==> src/rtl/alu_byte_sequencer.sv <==
// Byte-serial wrapper around the 8-bit ALU function.
// Loads A, B, opcode as three bytes; returns result and optional flags byte.
module alu_byte_sequencer #(
    parameter bit FLAGS_EN = 1'b1
) (
    input  logic       clk,
    input  logic       rst,
    input  logic [7:0] in_data,
    input  logic       in_valid,
    output logic       in_ready,
    output logic [7:0] out_data,
    output logic       out_valid,
    input  logic       out_ready,
    input  logic       clr,
    output logic       busy
);

    typedef enum logic [2:0] {
        LOAD_A,
        LOAD_B,
        LOAD_OP,
        EXEC,
        OUT_RES,
        OUT_FLG
    } state_t;

    state_t     state;
    logic [7:0] a;
    logic [7:0] b;
    logic [2:0] op;
    logic [7:0] flags;

    logic [8:0] sum;
    logic [8:0] dif;
    logic [7:0] alu_res;
    logic       alu_c;
    logic       alu_v;
    logic [7:0] alu_flags;

    logic in_xfer;
    logic out_xfer;

    assign in_xfer  = in_valid && in_ready;
    assign out_xfer = out_valid && out_ready;

    // ALU datapath: result plus carry/borrow and signed overflow
    always_comb begin
        sum     = {1'b0, a} + {1'b0, b};
        dif     = {1'b0, a} - {1'b0, b};
        alu_res = 8'h00;
        alu_c   = 1'b0;
        alu_v   = 1'b0;
        unique case (op)
            3'b000: begin
                alu_res = sum[7:0];
                alu_c   = sum[8];
                alu_v   = (a[7] == b[7]) && (sum[7] != a[7]);
            end
            3'b001: begin
                alu_res = dif[7:0];
                alu_c   = dif[8];
                alu_v   = (a[7] != b[7]) && (dif[7] != a[7]);
            end
            3'b010: alu_res = a & b;
            3'b011: alu_res = a | b;
            3'b100: alu_res = a ^ b;
            3'b101: alu_res = ~(a & b);
            3'b110: alu_res = ~(a | b);
            3'b111: alu_res = ~a;
            default: alu_res = 8'h00;
        endcase
        alu_flags = {4'b0000, alu_v, alu_res[7], alu_c, alu_res == 8'h00};
    end

    // Sequencer FSM with registered handshake outputs; clr beats any handshake
    always_ff @(posedge clk or posedge rst) begin
        if (rst) begin
            state     <= LOAD_A;
            a         <= 8'h00;
            b         <= 8'h00;
            op        <= 3'b000;
            flags     <= 8'h00;
            in_ready  <= 1'b1;
            out_valid <= 1'b0;
            out_data  <= 8'h00;
            busy      <= 1'b0;
        end else if (clr) begin
            state     <= LOAD_A;
            in_ready  <= 1'b1;
            out_valid <= 1'b0;
            busy      <= 1'b0;
        end else begin
            unique case (state)
                LOAD_A: begin
                    if (in_xfer) begin
                        a     <= in_data;
                        busy  <= 1'b1;
                        state <= LOAD_B;
                    end
                end
                LOAD_B: begin
                    if (in_xfer) begin
                        b     <= in_data;
                        state <= LOAD_OP;
                    end
                end
                LOAD_OP: begin
                    if (in_xfer) begin
                        op       <= in_data[2:0];
                        in_ready <= 1'b0;
                        state    <= EXEC;
                    end
                end
                EXEC: begin
                    out_data  <= alu_res;
                    flags     <= alu_flags;
                    out_valid <= 1'b1;
                    state     <= OUT_RES;
                end
                OUT_RES: begin
                    if (out_xfer) begin
                        if (FLAGS_EN) begin
                            out_data <= flags;
                            state    <= OUT_FLG;
                        end else begin
                            out_valid <= 1'b0;
                            in_ready  <= 1'b1;
                            busy      <= 1'b0;
                            state     <= LOAD_A;
                        end
                    end
                end
                OUT_FLG: begin
                    if (out_xfer) begin
                        out_valid <= 1'b0;
                        in_ready  <= 1'b1;
                        busy      <= 1'b0;
                        state     <= LOAD_A;
                    end
                end
                default: begin
                    out_valid <= 1'b0;
                    in_ready  <= 1'b1;
                    busy      <= 1'b0;
                    state     <= LOAD_A;
                end
            endcase
        end
    end

endmodule

==> config.mk <==
export PLATFORM = ihp-sg13g2
export DESIGN_NAME = alu_byte_sequencer
export DESIGN_NICKNAME = d
export VERILOG_FILES = /design/src/rtl/alu_byte_sequencer.sv
export SDC_FILE = /design/constraint.sdc
export NUM_CORES = 1
export LEC_CHECK = 0
export BUFFER_PORTS_ARGS = -buffer_cell sg13g2_buf_4
export CORE_MARGIN = 22
export CORE_UTILIZATION = 45
export CTS_BUF_LIST = sg13g2_buf_16
export CTS_CLUSTER_DIAMETER = 50
export CTS_CLUSTER_SIZE = 8
export DETAILED_ROUTE_END_ITERATION = 8
export SLEW_MARGIN = 20
export SYNTH_ARGS = -nofsm -noshare
export SYNTH_HDL_FRONTEND = slang
export SYNTH_SLANG_ARGS = --single-unit
==> constraint.sdc <==
create_clock -name clk -period 1.9 [get_ports clk]
set_input_delay 0.095 -clock clk [delete_from_list [all_inputs] [get_ports clk]]
set_output_delay 0.095 -clock clk [all_outputs]
set_load 0.02 [all_outputs]
==> insert_results.sql, run 1 <==
INSERT INTO impl_metrics (metric_group, metric, value, unit) VALUES
('pwr', 'switchingPower', '1.899', 'mW'),
('yosys', 'syn_nets', '417', ''),
('setup_path', 'timing.critical_path.slowest_stage_cell', 'a221oi_1', ''),
('die', 'die_w', '159.8', 'um'),
('pwr', 'pwr-share-seq', '0.320', ''),
('detailed_routing', 'dr.first_iter.drc_count', '171', ''),
('timing', 'grt_setup_unrepaired', 'yes', ''),
('clocking', 'cts.path.max_buffers', '2', ''),
('setup_path', 'worstSetupPathDepth', '10', ''),
('yosys', 'post_synth_inst_count', '404', ''),
('timing', 'slew_viol_final', '0', ''),
('worst_hold_path', 'timing.hold.worst_path_depth', '2', ''),
('die', 'io_pins', '24', ''),
('clocking', 'clk-insertion-delay-late', '0.16', 'ns'),
('timing', 'number_of_max_fanout_violations_in_the_final_report', '0', ''),
('detailed_routing', 'wire_per_inst', '25.54', 'um'),
('die', 'floorplan.die.height', '159.8', 'um'),
('yosys', 'synthDominantAreaCellType', 'dfrbpq_1', ''),
('setup_path', 'timing.critical_path.buf_inv', '1', ''),
('yosys', 'post_synth_and_or_nand_nor_area_fraction', '0.2537', ''),
('yosys', 'netlist-cell-type-count', '42', ''),
('global_route', 'grt_pass1_wl', '18500', 'um'),
('global_route', 'global_route.overflow_total', '0', ''),
('setup_path', 'cp-start-kind', 'flop', ''),
('detailed_routing', 'vias_per_cell', '6.697', ''),
('yosys', 'synth.yosys.seq_area_share', '0.3003', ''),
('layout', 'layout_common_cells', '48 x o21ai_1, 46 x buf_1, 37 x nor2_1', ''),
('clocking', 'cts_buf_count', '9', ''),
('global_route', 'antenna_violations_before_repair', '0', ''),
('yosys', 'yosys_warning_total', '1', ''),
('global_route', 'grt_pass1_vias', '2915', ''),
('detailed_routing', 'dr_wl_metal4', '399', 'um'),
('detailed_routing', 'drc', '0', ''),
('setup_path', 'end_kind', 'flop', ''),
('pwr', 'clkPwrFrac', '0.189', ''),
('run_status', 'outcome', 'completed', ''),
('die', 'dieArea', '25540', 'um2'),
('yosys', 'synth.top_cells.by_area', 'dfrbpq_1 30%, buf_16 9.0%, o21ai_1 7.2%', ''),
('die', 'row_count', '30', ''),
('detailed_routing', 'routedLengthmetal2', '6379', 'um'),
('timing', 'hold_slack_final', '0.08879', 'ns'),
('layout', 'layout_commonest_cell', 'o21ai_1', ''),
('worst_hold_path', 'min-delay-path-class', 'in2reg', ''),
('pwr', 'net_switching_fraction_of_the_power', '0.3693', ''),
('yosys', 'synth_compound_gate_area_share', '0.1908', ''),
('clocking', 'clk_root_buffer_cell', 'buf_16', ''),
('yosys', 'synthXorXnorAreaFrac', '0.01924', ''),
('pwr', 'internal-power', '3.243', 'mW'),
('global_route', 'total_global_routing_track_utilization', '0.06306', ''),
('setup_path', 'critical_path.most_common_cell', 'a221oi_1', ''),
('detailed_routing', 'drt_pre_antenna_iters', '4', ''),
('yosys', 'netlist_area', '6037', 'um2'),
('yosys', 'muxShareOfSynthArea', '0.07575', ''),
('pwr', 'totalPowerFinal', '5.143', 'mW'),
('clocking', 'clock_tree_from_tritoncts', 'built', ''),
('die', 'floorplan.initialDensity', '0.4602', ''),
('timing', 'max_slew.worst_pin.slew', '0.3171', 'ns'),
('layout', 'insertedDiodeCount', '0', ''),
('setup_path', 'worst-setup-path-type', 'reg2reg', ''),
('die', 'well_tap_count', '0', ''),
('layout', 'layout-drive-gt1-share', '0.1569', ''),
('pwr', 'power_frac_comb', '0.491', ''),
('timing', 'hold_viol_final', '0', ''),
('pwr', 'ir_worst_vdd', '7.951', 'mV'),
('pwr', 'power_leakage', '454.5', 'nW'),
('yosys', 'synth-main-ff-cell', 'dfrbpq_1', ''),
('placed_design', 'detailedPlacementHpwl', '9055', 'um'),
('global_route', 'grt_start_max_net_pins', '9', ''),
('timing', 'clock-skew-final', '0.004603', 'ns'),
('setup_path', 'timing.critical_path.fanout_max', '4', ''),
('setup_path', 'timing.critical_path.arrival', '1.91', 'ns');
## stage by stage
step	instances	TNS [ns]	util	cell area [um2]	setup slack, ns
2_1_floorplan	404	0	-	6037	0.08123
3_3_place_gp	438	0	0.4492	5893	0.1015
3_5_place_dp	438	0	0.4492	5893	0.02631
4_1_cts	450	0	0.4816	6318	0.006472
5_1_grt	459	-0.2963	0.4882	6405	-0.08665
6_report	459	0	0.4882	6405	0.03521
## per-layer routing
layer	GRT usage	part of all wire
Metal3	0.09407	0.42
Metal4	0	0.034
Metal5	0	0.0029
Metal2	0.1670	0.54
## repair_timing
item	in CTS	in global routing
setup endpoints to repair	0	6
resized for setup	0	11
setup buffers	0	9
## synthesized netlist by cell type (3+ instances only)
cell	instances
and3_1	5
nor3_2	3
a21o_1	11
buf_1	16
a21oi_1	28
buf_4	4
nor4_1	4
nand2b_1	4
o21ai_1	48
a22oi_1	11
and2_1	9
nand2b_2	4
nand3b_1	3
xor2_1	7
nor3_1	15
nand4_1	6
inv_1	16
nor2_1	38
nand3_1	7
buf_8	5
dfrbpq_1	37
buf_16	12
nand2_1	32
or4_1	3
a221oi_1	14
or2_1	6
or3_1	4
nor2b_1	11
mux2_1	23
## sequential cells by signal, indices dropped and copies added (netlist names)
name / count
state: 3
out_data: 8
out_valid: 1
flags: 4
in_ready: 1
op: 3
b: 8
a: 8
busy: 1
## path summary, 6_finish.rpt
kind | from | slack, ns | to
max in group asynchronous | rst | 1.11 | out_data[6]
min in group asynchronous | rst | 0.22 | state[2]
max | a[0] | 0.04 | flags[0]
min reg2reg | out_data[6] | 0.30 | out_data[6]
max reg2reg | a[0] | 0.04 | flags[0]
min | clr | 0.09 | state[0]
## layout make-up
type | instances | area [um2]
fill | 798 | 6713
multi-input combinational | 310 | 3260
sequential | 37 | 1822
timing repair buffer | 80 | 767.5
clock buffer | 9 | 408.2
inverter | 20 | 130.6
clock inverter | 3 | 16.33
## power by group through the flow
stage	Clock, mW	Combinational (mW)	Sequential, mW
6_report	0.971	2.53	1.65
5_1_grt	1.02	2.77	1.68
4_1_cts	0.989	2.41	1.64
3_5_place_dp	0	2.40	1.65
3_3_place_gp	0	2.36	1.64
2_1_floorplan	0	2.28	1.62
## cell families after synthesis
group | after synthesis
AND/OR/NAND/NOR | 165
AO/OA/AOI/OAI | 112
buffers and inverters | 57
flip-flops | 37
multiplexers | 25
XOR/XNOR | 8
No activity file was read; power rests on OpenSTA's default activity.
==> inputs of run 2 (changes only) <==
ABC_AREA = 1   (was unset)
GPL_TIMING_DRIVEN = 0   (was unset)
PLACE_DENSITY = 0.66   (was unset)
RECOVER_POWER = 50   (was unset)
==> insert_results.sql, run 2 <==
INSERT INTO impl_metrics (metric_group, metric, value, unit) VALUES
('global_route', 'total_global_routing_track_utilization', '0.06448', ''),
('global_route', 'grt_start_max_net_pins', '9', ''),
('clocking', 'cts_buf_count', '9', ''),
('yosys', 'muxShareOfSynthArea', '0', ''),
('setup_path', 'start_point_of_the_critical_path', 'state[2]', ''),
('yosys', 'synth.top_cell.area_share', '0.3819', ''),
('yosys', 'synth_compound_gate_area_share', '0.1562', ''),
('detailed_routing', 'dr.first_iter.drc_count', '166', ''),
('timing', 'setup_slack', '0.2406', 'ns'),
('setup_path', 'timing.critical_path.arrival', '1.71', 'ns'),
('clocking', 'cts_post_setup_buffers_inserted', '0', ''),
('setup_path', 'data_required_time_at_the_worst_endpoint', '1.95', 'ns'),
('layout', 'layout_commonest_cell', 'nand2_1', ''),
('run_status', 'outcome', 'completed', ''),
('yosys', 'syn_nets', '389', ''),
('die', 'dieArea', '21520', 'um2'),
('die', 'io_pins', '24', ''),
('die', 'die_w', '146.7', 'um'),
('yosys', 'synth.yosys.seq_area_share', '0.3819', ''),
('die', 'well_tap_count', '0', ''),
('layout', 'final_nets', '434', ''),
('die', 'row_count', '26', ''),
('timing', 'number_of_max_fanout_violations_in_the_final_report', '0', ''),
('layout', 'layout_common_cells', '59 x nand2_1, 55 x inv_1, 42 x nor2_1', ''),
('placed_design', 'detailedPlacementHpwl', '7614', 'um'),
('die', 'floorplan.die.height', '146.7', 'um'),
('layout', 'layout.cells.non_filler', '422', ''),
('yosys', 'synthDominantAreaCellType', 'dfrbpq_1', ''),
('timing', 'hold_slack_final', '0.1167', 'ns'),
('global_route', 'grt_pass1_vias', '2573', ''),
('layout', 'insertedDiodeCount', '0', ''),
('detailed_routing', 'drt.antenna.violating_nets', '0', ''),
('pwr', 'totalPowerFinal', '4.539', 'mW'),
('setup_path', 'timing.critical_path.fanout_max', '8', ''),
('global_route', 'global_route.overflow_total', '0', ''),
('pwr', 'power_leakage', '311.1', 'nW'),
('timing', 'max_freq', '602.6', 'MHz'),
('yosys', 'synth-main-ff-cell', 'dfrbpq_1', ''),
('yosys', 'ys_ff_latch', '37', ''),
('clocking', 'clk_root_buffer_cell', 'buf_16', ''),
('clocking', 'ctsHtreeMaxLevel', '3', ''),
('layout', 'layout-drive-gt1-share', '0.1730', ''),
('yosys', 'yosysMostFrequentCell', 'nand2_1', ''),
('setup_path', 'worst_r2r_endpoint', 'flags[0]', ''),
('yosys', 'postSynthAreaPerCell', '12.62', 'um2'),
('layout', 'fin_util', '0.5479', ''),
('clocking', 'clock_tree_from_tritoncts', 'built', ''),
('timing', 'hold_viol_final', '0', ''),
('timing', 'slew_headroom', '0.7945', ''),
('setup_path', 'cp-start-kind', 'flop', ''),
('timing', 'clock-skew-final', '0.005282', 'ns'),
('timing', 'grt_setup_unrepaired', 'no', ''),
('clocking', 'clkSlewWorstSetupHoldPaths', '0.02', 'ns'),
('setup_path', 'ff2ff_setup_slack', '0.24', 'ns'),
('timing', 'fin_setup_tns', '0', 'ns'),
('layout', 'reg.largest.list', 'a x8, b x8, out_data x8', ''),
('timing', 'finalSetupViolCount', '0', ''),
('yosys', 'synthXorXnorAreaFrac', '0.009175', ''),
('placed_design', 'gp_routability_congestion', '0.4982', ''),
('run', 'max_cap_viol_count', '0', ''),
('pwr', 'ir_worst_vdd', '7.784', 'mV'),
('setup_path', 'worst-setup-path-type', 'reg2reg', ''),
('detailed_routing', 'detail_route.wirelength', '9617', 'um'),
('clocking', 'cts.path.max_buffers', '2', ''),
('clocking', 'ctsResizeCount', '0', ''),
('yosys', 'synth_commonest_cells', '59 x nand2_1, 52 x inv_1, 42 x nor2_1', ''),
('yosys', 'post_synth_inst_count', '376', ''),
('clocking', 'clk-insertion-delay-late', '0.16', 'ns'),
('die', 'fp.coreArea', '10050', 'um2'),
('layout', 'layout.cell_area.non_filler', '5505', 'um2'),
('placed_design', 'placement.cell_area', '5160', 'um2'),
('detailed_routing', 'wire_per_inst', '22.79', 'um'),
('setup_path', 'critical_path_destination', 'flags[0]', ''),
('global_route', 'grt_pass1_wl', '15750', 'um'),
('timing', 'finalCritPeriodShare', '0.8733', ''),
('setup_path', 'rr_startpoint', 'state[2]', ''),
('setup_path', 'end_kind', 'flop', ''),
('worst_hold_path', 'min-delay-path-class', 'in2reg', ''),
('yosys', 'netlist-cell-type-count', '27', ''),
('detailed_routing', 'vias_per_cell', '5.898', ''),
('yosys', 'combinational_family_with_the_most_area_after_synthesis', 'simple AND/OR/NAND/NOR gates', ''),
('setup_path', 'ff2ff_path_depth', '16', ''),
('detailed_routing', 'drt_pre_antenna_iters', '4', ''),
('yosys', 'post_synth_and_or_nand_nor_area_fraction', '0.3605', ''),
('die', 'floorplan.initialDensity', '0.4724', ''),
('placed_design', 'buffer_ports.inserted', '23', ''),
('pwr', 'power.density_cell_area', '824.5', 'nW/um2'),
('placed_design', 'numPlacedInstances', '410', ''),
('timing', 'max_slew.worst_pin.slew', '0.5153', 'ns'),
('yosys', 'synth.top_cells.by_area', 'dfrbpq_1 38%, nand2_1 9.0%, nor2_1 6.4%', ''),
('timing', 'slew_viol_final', '0', ''),
('global_route', 'antenna_violations_before_repair', '0', ''),
('timing', 'final.min_clock_period', '1.659', 'ns'),
('clocking', 'postCtsHoldBufs', '0', ''),
('placed_design', 'setup_ws_pre_cts', '0.2336', 'ns'),
('detailed_routing', 'drc', '0', ''),
('yosys', 'netlist_area', '4746', 'um2'),
('layout', 'synthToLayoutAreaGrowth', '15.98', '%'),
('yosys', 'yosys_warning_total', '1', ''),
('detailed_routing', 'dr_total_vias', '2489', ''),
('clocking', 'clock_sink_count', '37', '');
[run 2: cell count changes in the layout (fill, tap and decap cells not counted), moves of 9 or more]
cell | previous run | this run
buf_1 | 46 | 24
mux2_1 | 23 | 0
nand2_1 | 32 | 59
inv_1 | 19 | 55
a221oi_1 | 14 | 1
nor3_1 | 15 | 6
o21ai_1 | 48 | 29
buf_4 | 23 | 11
nor2b_1 | 11 | 2
buf_2 | 11 | 0
nand3_1 | 7 | 25
nand2_2 | 1 | 26
[run 2: how the worst min path moves through the flow]
stage               slack [ns]    to  cells after the start  startpoint
floorplan                 0.21  a[3]                      2  in_data[3]
global placement          0.28  b[3]                      3  in_data[3]
detailed placement        0.28  a[6]                      3  in_data[6]
CTS                       0.10  a[6]                      3  in_data[6]
global route              0.10  a[6]                      3  in_data[6]
finish                    0.12  b[3]                      3  in_data[3]
[run 2: report_power, final]
group / total, mW / switching (mW) / internal (mW)
clock network: 0.966 / 0.274 / 0.692
logic: 1.92 / 1.22 / 0.700
registers: 1.66 / 0.156 / 1.50
[run 2: layer usage]
metal / up-vias / routed length [um] / GRT usage / part of all wire
Metal1: 1349 / - / - / -
Metal3: 51 / 4326 / 0.1044 / 0.45
Metal4: 0 / 273 / 0 / 0.028
Metal5: - / 0 / 0 / 0
Metal2: 1089 / 5017 / 0.1600 / 0.52
[run 2: final cells by class]
| cell class | count | area, um2 |
|---|---|---|
| buffer | 5 | 85.28 |
| inverter | 61 | 352.0 |
| clock buffer | 9 | 408.2 |
| multi-input combinational | 273 | 2497 |
| clock inverter | 3 | 16.33 |
| fill | 602 | 4543 |
| timing repair buffer | 34 | 333.9 |
| sequential | 37 | 1813 |
[run 2: kinds of logic after synthesis]
group / count (synthesis)
XOR/XNOR: 3
flip-flops: 37
buffers and inverters: 66
AND/OR/NAND/NOR: 193
AO/OA/AOI/OAI: 77
[run 2: worst max-delay path, cell delays in order, from the launching register on]
cell and delay (ns):
dfrbpq_1 0.21, nor2_2 0.07, inv_1 0.06, nor2_2 0.06, inv_2 0.04, nor2_2 0.10
buf_1 0.22, inv_2 0.10, nor3_2 0.10, nand2_1 0.07, nor2_1 0.08, nand2_1 0.08
nor3_1 0.10, nand2b_1 0.08, nor2_1 0.07, nand2_1 0.07, nand2_1 0.03
==> inputs of run 3 (changes only) <==
CELL_PAD_IN_SITES_DETAIL_PLACEMENT = 2   (was unset)
CELL_PAD_IN_SITES_GLOBAL_PLACEMENT = 2   (was unset)
CORE_UTILIZATION = 34   (was 45)
PLACE_DENSITY = unset   (was 0.66)
PLACE_DENSITY_LB_ADDON = 0.1   (was unset)
==> insert_results.sql, run 3 (same netlist as run 2, synthesis figures left out) <==
INSERT INTO impl_metrics (metric_group, metric, value, unit) VALUES
('clocking', 'clk_root_buffer_cell', 'buf_16', ''),
('setup_path', 'end_kind', 'flop', ''),
('timing', 'max_freq', '583.8', 'MHz'),
('die', 'well_tap_count', '0', ''),
('timing', 'number_of_max_fanout_violations_in_the_final_report', '0', ''),
('global_route', 'global_route.overflow_total', '0', ''),
('clocking', 'clock_tree_from_tritoncts', 'built', ''),
('timing', 'final.min_clock_period', '1.713', 'ns'),
('global_route', 'total_global_routing_track_utilization', '0.06559', ''),
('run_status', 'outcome', 'completed', ''),
('pwr', 'ir_worst_vdd', '10.52', 'mV'),
('die', 'io_pins', '24', ''),
('setup_path', 'worst-setup-path-type', 'reg2reg', ''),
('layout', 'layout_common_cells', '59 x nand2_1, 55 x inv_1, 42 x nor2_1', ''),
('clocking', 'cts.path.max_buffers', '2', ''),
('timing', 'hold_viol_final', '0', ''),
('timing', 'grt_setup_unrepaired', 'no', ''),
('run', 'max_cap_viol_count', '0', ''),
('die', 'row_count', '31', ''),
('placed_design', 'buffer_ports.inserted', '23', ''),
('global_route', 'antenna_violations_before_repair', '0', ''),
('clocking', 'clkSlewWorstSetupHoldPaths', '0.02', 'ns'),
('pwr', 'power.density_cell_area', '838.7', 'nW/um2'),
('worst_hold_path', 'min-delay-path-class', 'in2reg', ''),
('timing', 'slew_viol_final', '0', ''),
('global_route', 'grt_start_max_net_pins', '9', ''),
('pwr', 'internal-power', '2.893', 'mW'),
('layout', 'final_nets', '435', ''),
('pwr', 'switchingPower', '1.731', 'mW'),
('layout', 'reg.largest.list', 'a x8, b x8, out_data x8', ''),
('setup_path', 'rr_startpoint', 'op[0]', ''),
('pwr', 'pwr-share-seq', '0.360', ''),
('layout', 'layout-drive-gt1-share', '0.1749', ''),
('timing', 'slew_headroom', '0.7848', ''),
('die', 'dieArea', '26290', 'um2'),
('die', 'fp.coreArea', '13780', 'um2'),
('clocking', 'cts_post_setup_buffers_inserted', '0', ''),
('layout', 'layout_commonest_cell', 'nand2_1', ''),
('timing', 'finalCritPeriodShare', '0.9015', ''),
('placed_design', 'numPlacedInstances', '411', ''),
('detailed_routing', 'detail_route.wirelength', '11980', 'um'),
('timing', 'fin_setup_tns', '0', 'ns'),
('setup_path', 'ff2ff_path_depth', '14', ''),
('setup_path', 'cp-start-kind', 'flop', ''),
('timing', 'clock-skew-final', '0.005687', 'ns'),
('setup_path', 'data_required_time_at_the_worst_endpoint', '1.95', 'ns'),
('setup_path', 'critical_path_destination', 'flags[0]', ''),
('setup_path', 'worst_r2r_endpoint', 'flags[0]', ''),
('global_route', 'grt_pass1_vias', '2786', ''),
('clocking', 'cts_buf_count', '9', ''),
('detailed_routing', 'wire_per_inst', '28.33', 'um'),
('setup_path', 'timing.critical_path.fanout_max', '8', ''),
('die', 'floorplan.die.height', '162.2', 'um'),
('timing', 'finalSetupViolCount', '0', ''),
('die', 'floorplan.initialDensity', '0.3444', ''),
('setup_path', 'timing.critical_path.arrival', '1.76', 'ns'),
('detailed_routing', 'dr.first_iter.drc_count', '114', ''),
('setup_path', 'ff2ff_setup_slack', '0.19', 'ns'),
('pwr', 'power_frac_comb', '0.428', ''),
('detailed_routing', 'vias_per_cell', '6.031', ''),
('layout', 'insertedDiodeCount', '0', ''),
('detailed_routing', 'drc', '0', ''),
('global_route', 'grt_pass1_wl', '19040', 'um'),
('pwr', 'clkPwrFrac', '0.212', ''),
('clocking', 'clock_sink_count', '37', ''),
('clocking', 'clk-insertion-delay-late', '0.16', 'ns'),
('timing', 'max_slew.worst_pin.slew', '0.5397', 'ns'),
('detailed_routing', 'dr_total_vias', '2551', ''),
('layout', 'layout.cells.non_filler', '423', ''),
('detailed_routing', 'drt_pre_antenna_iters', '4', ''),
('setup_path', 'start_point_of_the_critical_path', 'op[0]', ''),
('clocking', 'ctsHtreeMaxLevel', '3', ''),
('pwr', 'net_switching_fraction_of_the_power', '0.3743', ''),
('placed_design', 'gp_routability_congestion', '0.4730', ''),
('placed_design', 'detailedPlacementHpwl', '9298', 'um'),
('detailed_routing', 'drt.antenna.violating_nets', '0', ''),
('die', 'die_w', '162.2', 'um'),
('pwr', 'power_leakage', '528.0', 'nW'),
('layout', 'synthToLayoutAreaGrowth', '16.17', '%');
-- run 3: worst min path at each step --
stage                          start    to  slack [ns]  depth (start not counted)
after detailed placement  in_data[6]  a[6]        0.28                          3
final                     in_data[6]  a[6]        0.12                          3
after CTS                 in_data[3]  a[3]        0.11                          3
after global routing      in_data[6]  a[6]         0.1                          3
after floorplan           in_data[3]  a[3]        0.21                          2
after global placement    in_data[4]  b[4]        0.28                          3
-- run 3: critical path, cell delays in order (launching register included) --
cell and delay (ns):
dfrbpq_1 0.18, buf_8 0.09, inv_2 0.06, nor3_2 0.06
buf_1 0.18, and3_1 0.14, nor3_1 0.23, nand2_1 0.10
nor2_1 0.10, nand2_1 0.08, nor3_1 0.11, nand2b_1 0.08
nor2_1 0.07, nand2_1 0.09, nand2_1 0.04
-- run 3: repair_timing --
item                       CTS  global route
resized for setup            0             1
setup endpoints to repair    0             1
hold buffers                 0             0
-- run 3: area by class of cell --
| class | instances | area, um2 |
|---|---|---|
| clock buffers | 9 | 408.2 |
| plain buffers | 5 | 85.28 |
| clock inverters | 3 | 16.33 |
| inverters | 61 | 352.0 |
| flip-flops and latches | 37 | 1813 |
| multi-input cells | 273 | 2497 |
| fillers | 999 | 8266 |
| repair buffers | 35 | 342.9 |
-- run 3: metal layers --
metal / GRT usage / wire length [um]
Metal5: 0 / 0
Metal4: 0 / 139
Metal2: 0.1665 / 6553
Metal3: 0.1034 / 5289
-- run 3: per-stage QoR --
stage          worst slack, ns  instance area [um2]  total power [mW]  utilization  hold slack [ns]
2_1_floorplan           0.6116                 4746             3.101            -           0.2091
3_3_place_gp            0.2845                 5080             3.649       0.3687           0.2753
3_5_place_dp            0.1931                 5167             3.735       0.3750           0.2834
4_1_cts                 0.1841                 5592             4.754       0.4058           0.1076
5_1_grt                0.08547                 5514             4.987       0.4001          0.09950
6_report                0.1872                 5514             4.624       0.4001           0.1156
-- run 3: power by group through the flow --
stage	Combinational, mW	Clock, mW	Sequential (mW)
CTS	2.08	1.00	1.67
global placement	1.98	0	1.67
floorplan	1.41	0	1.69
global route	2.26	1.03	1.70
detailed placement	2.06	0	1.68
finish	1.98	0.980	1.66
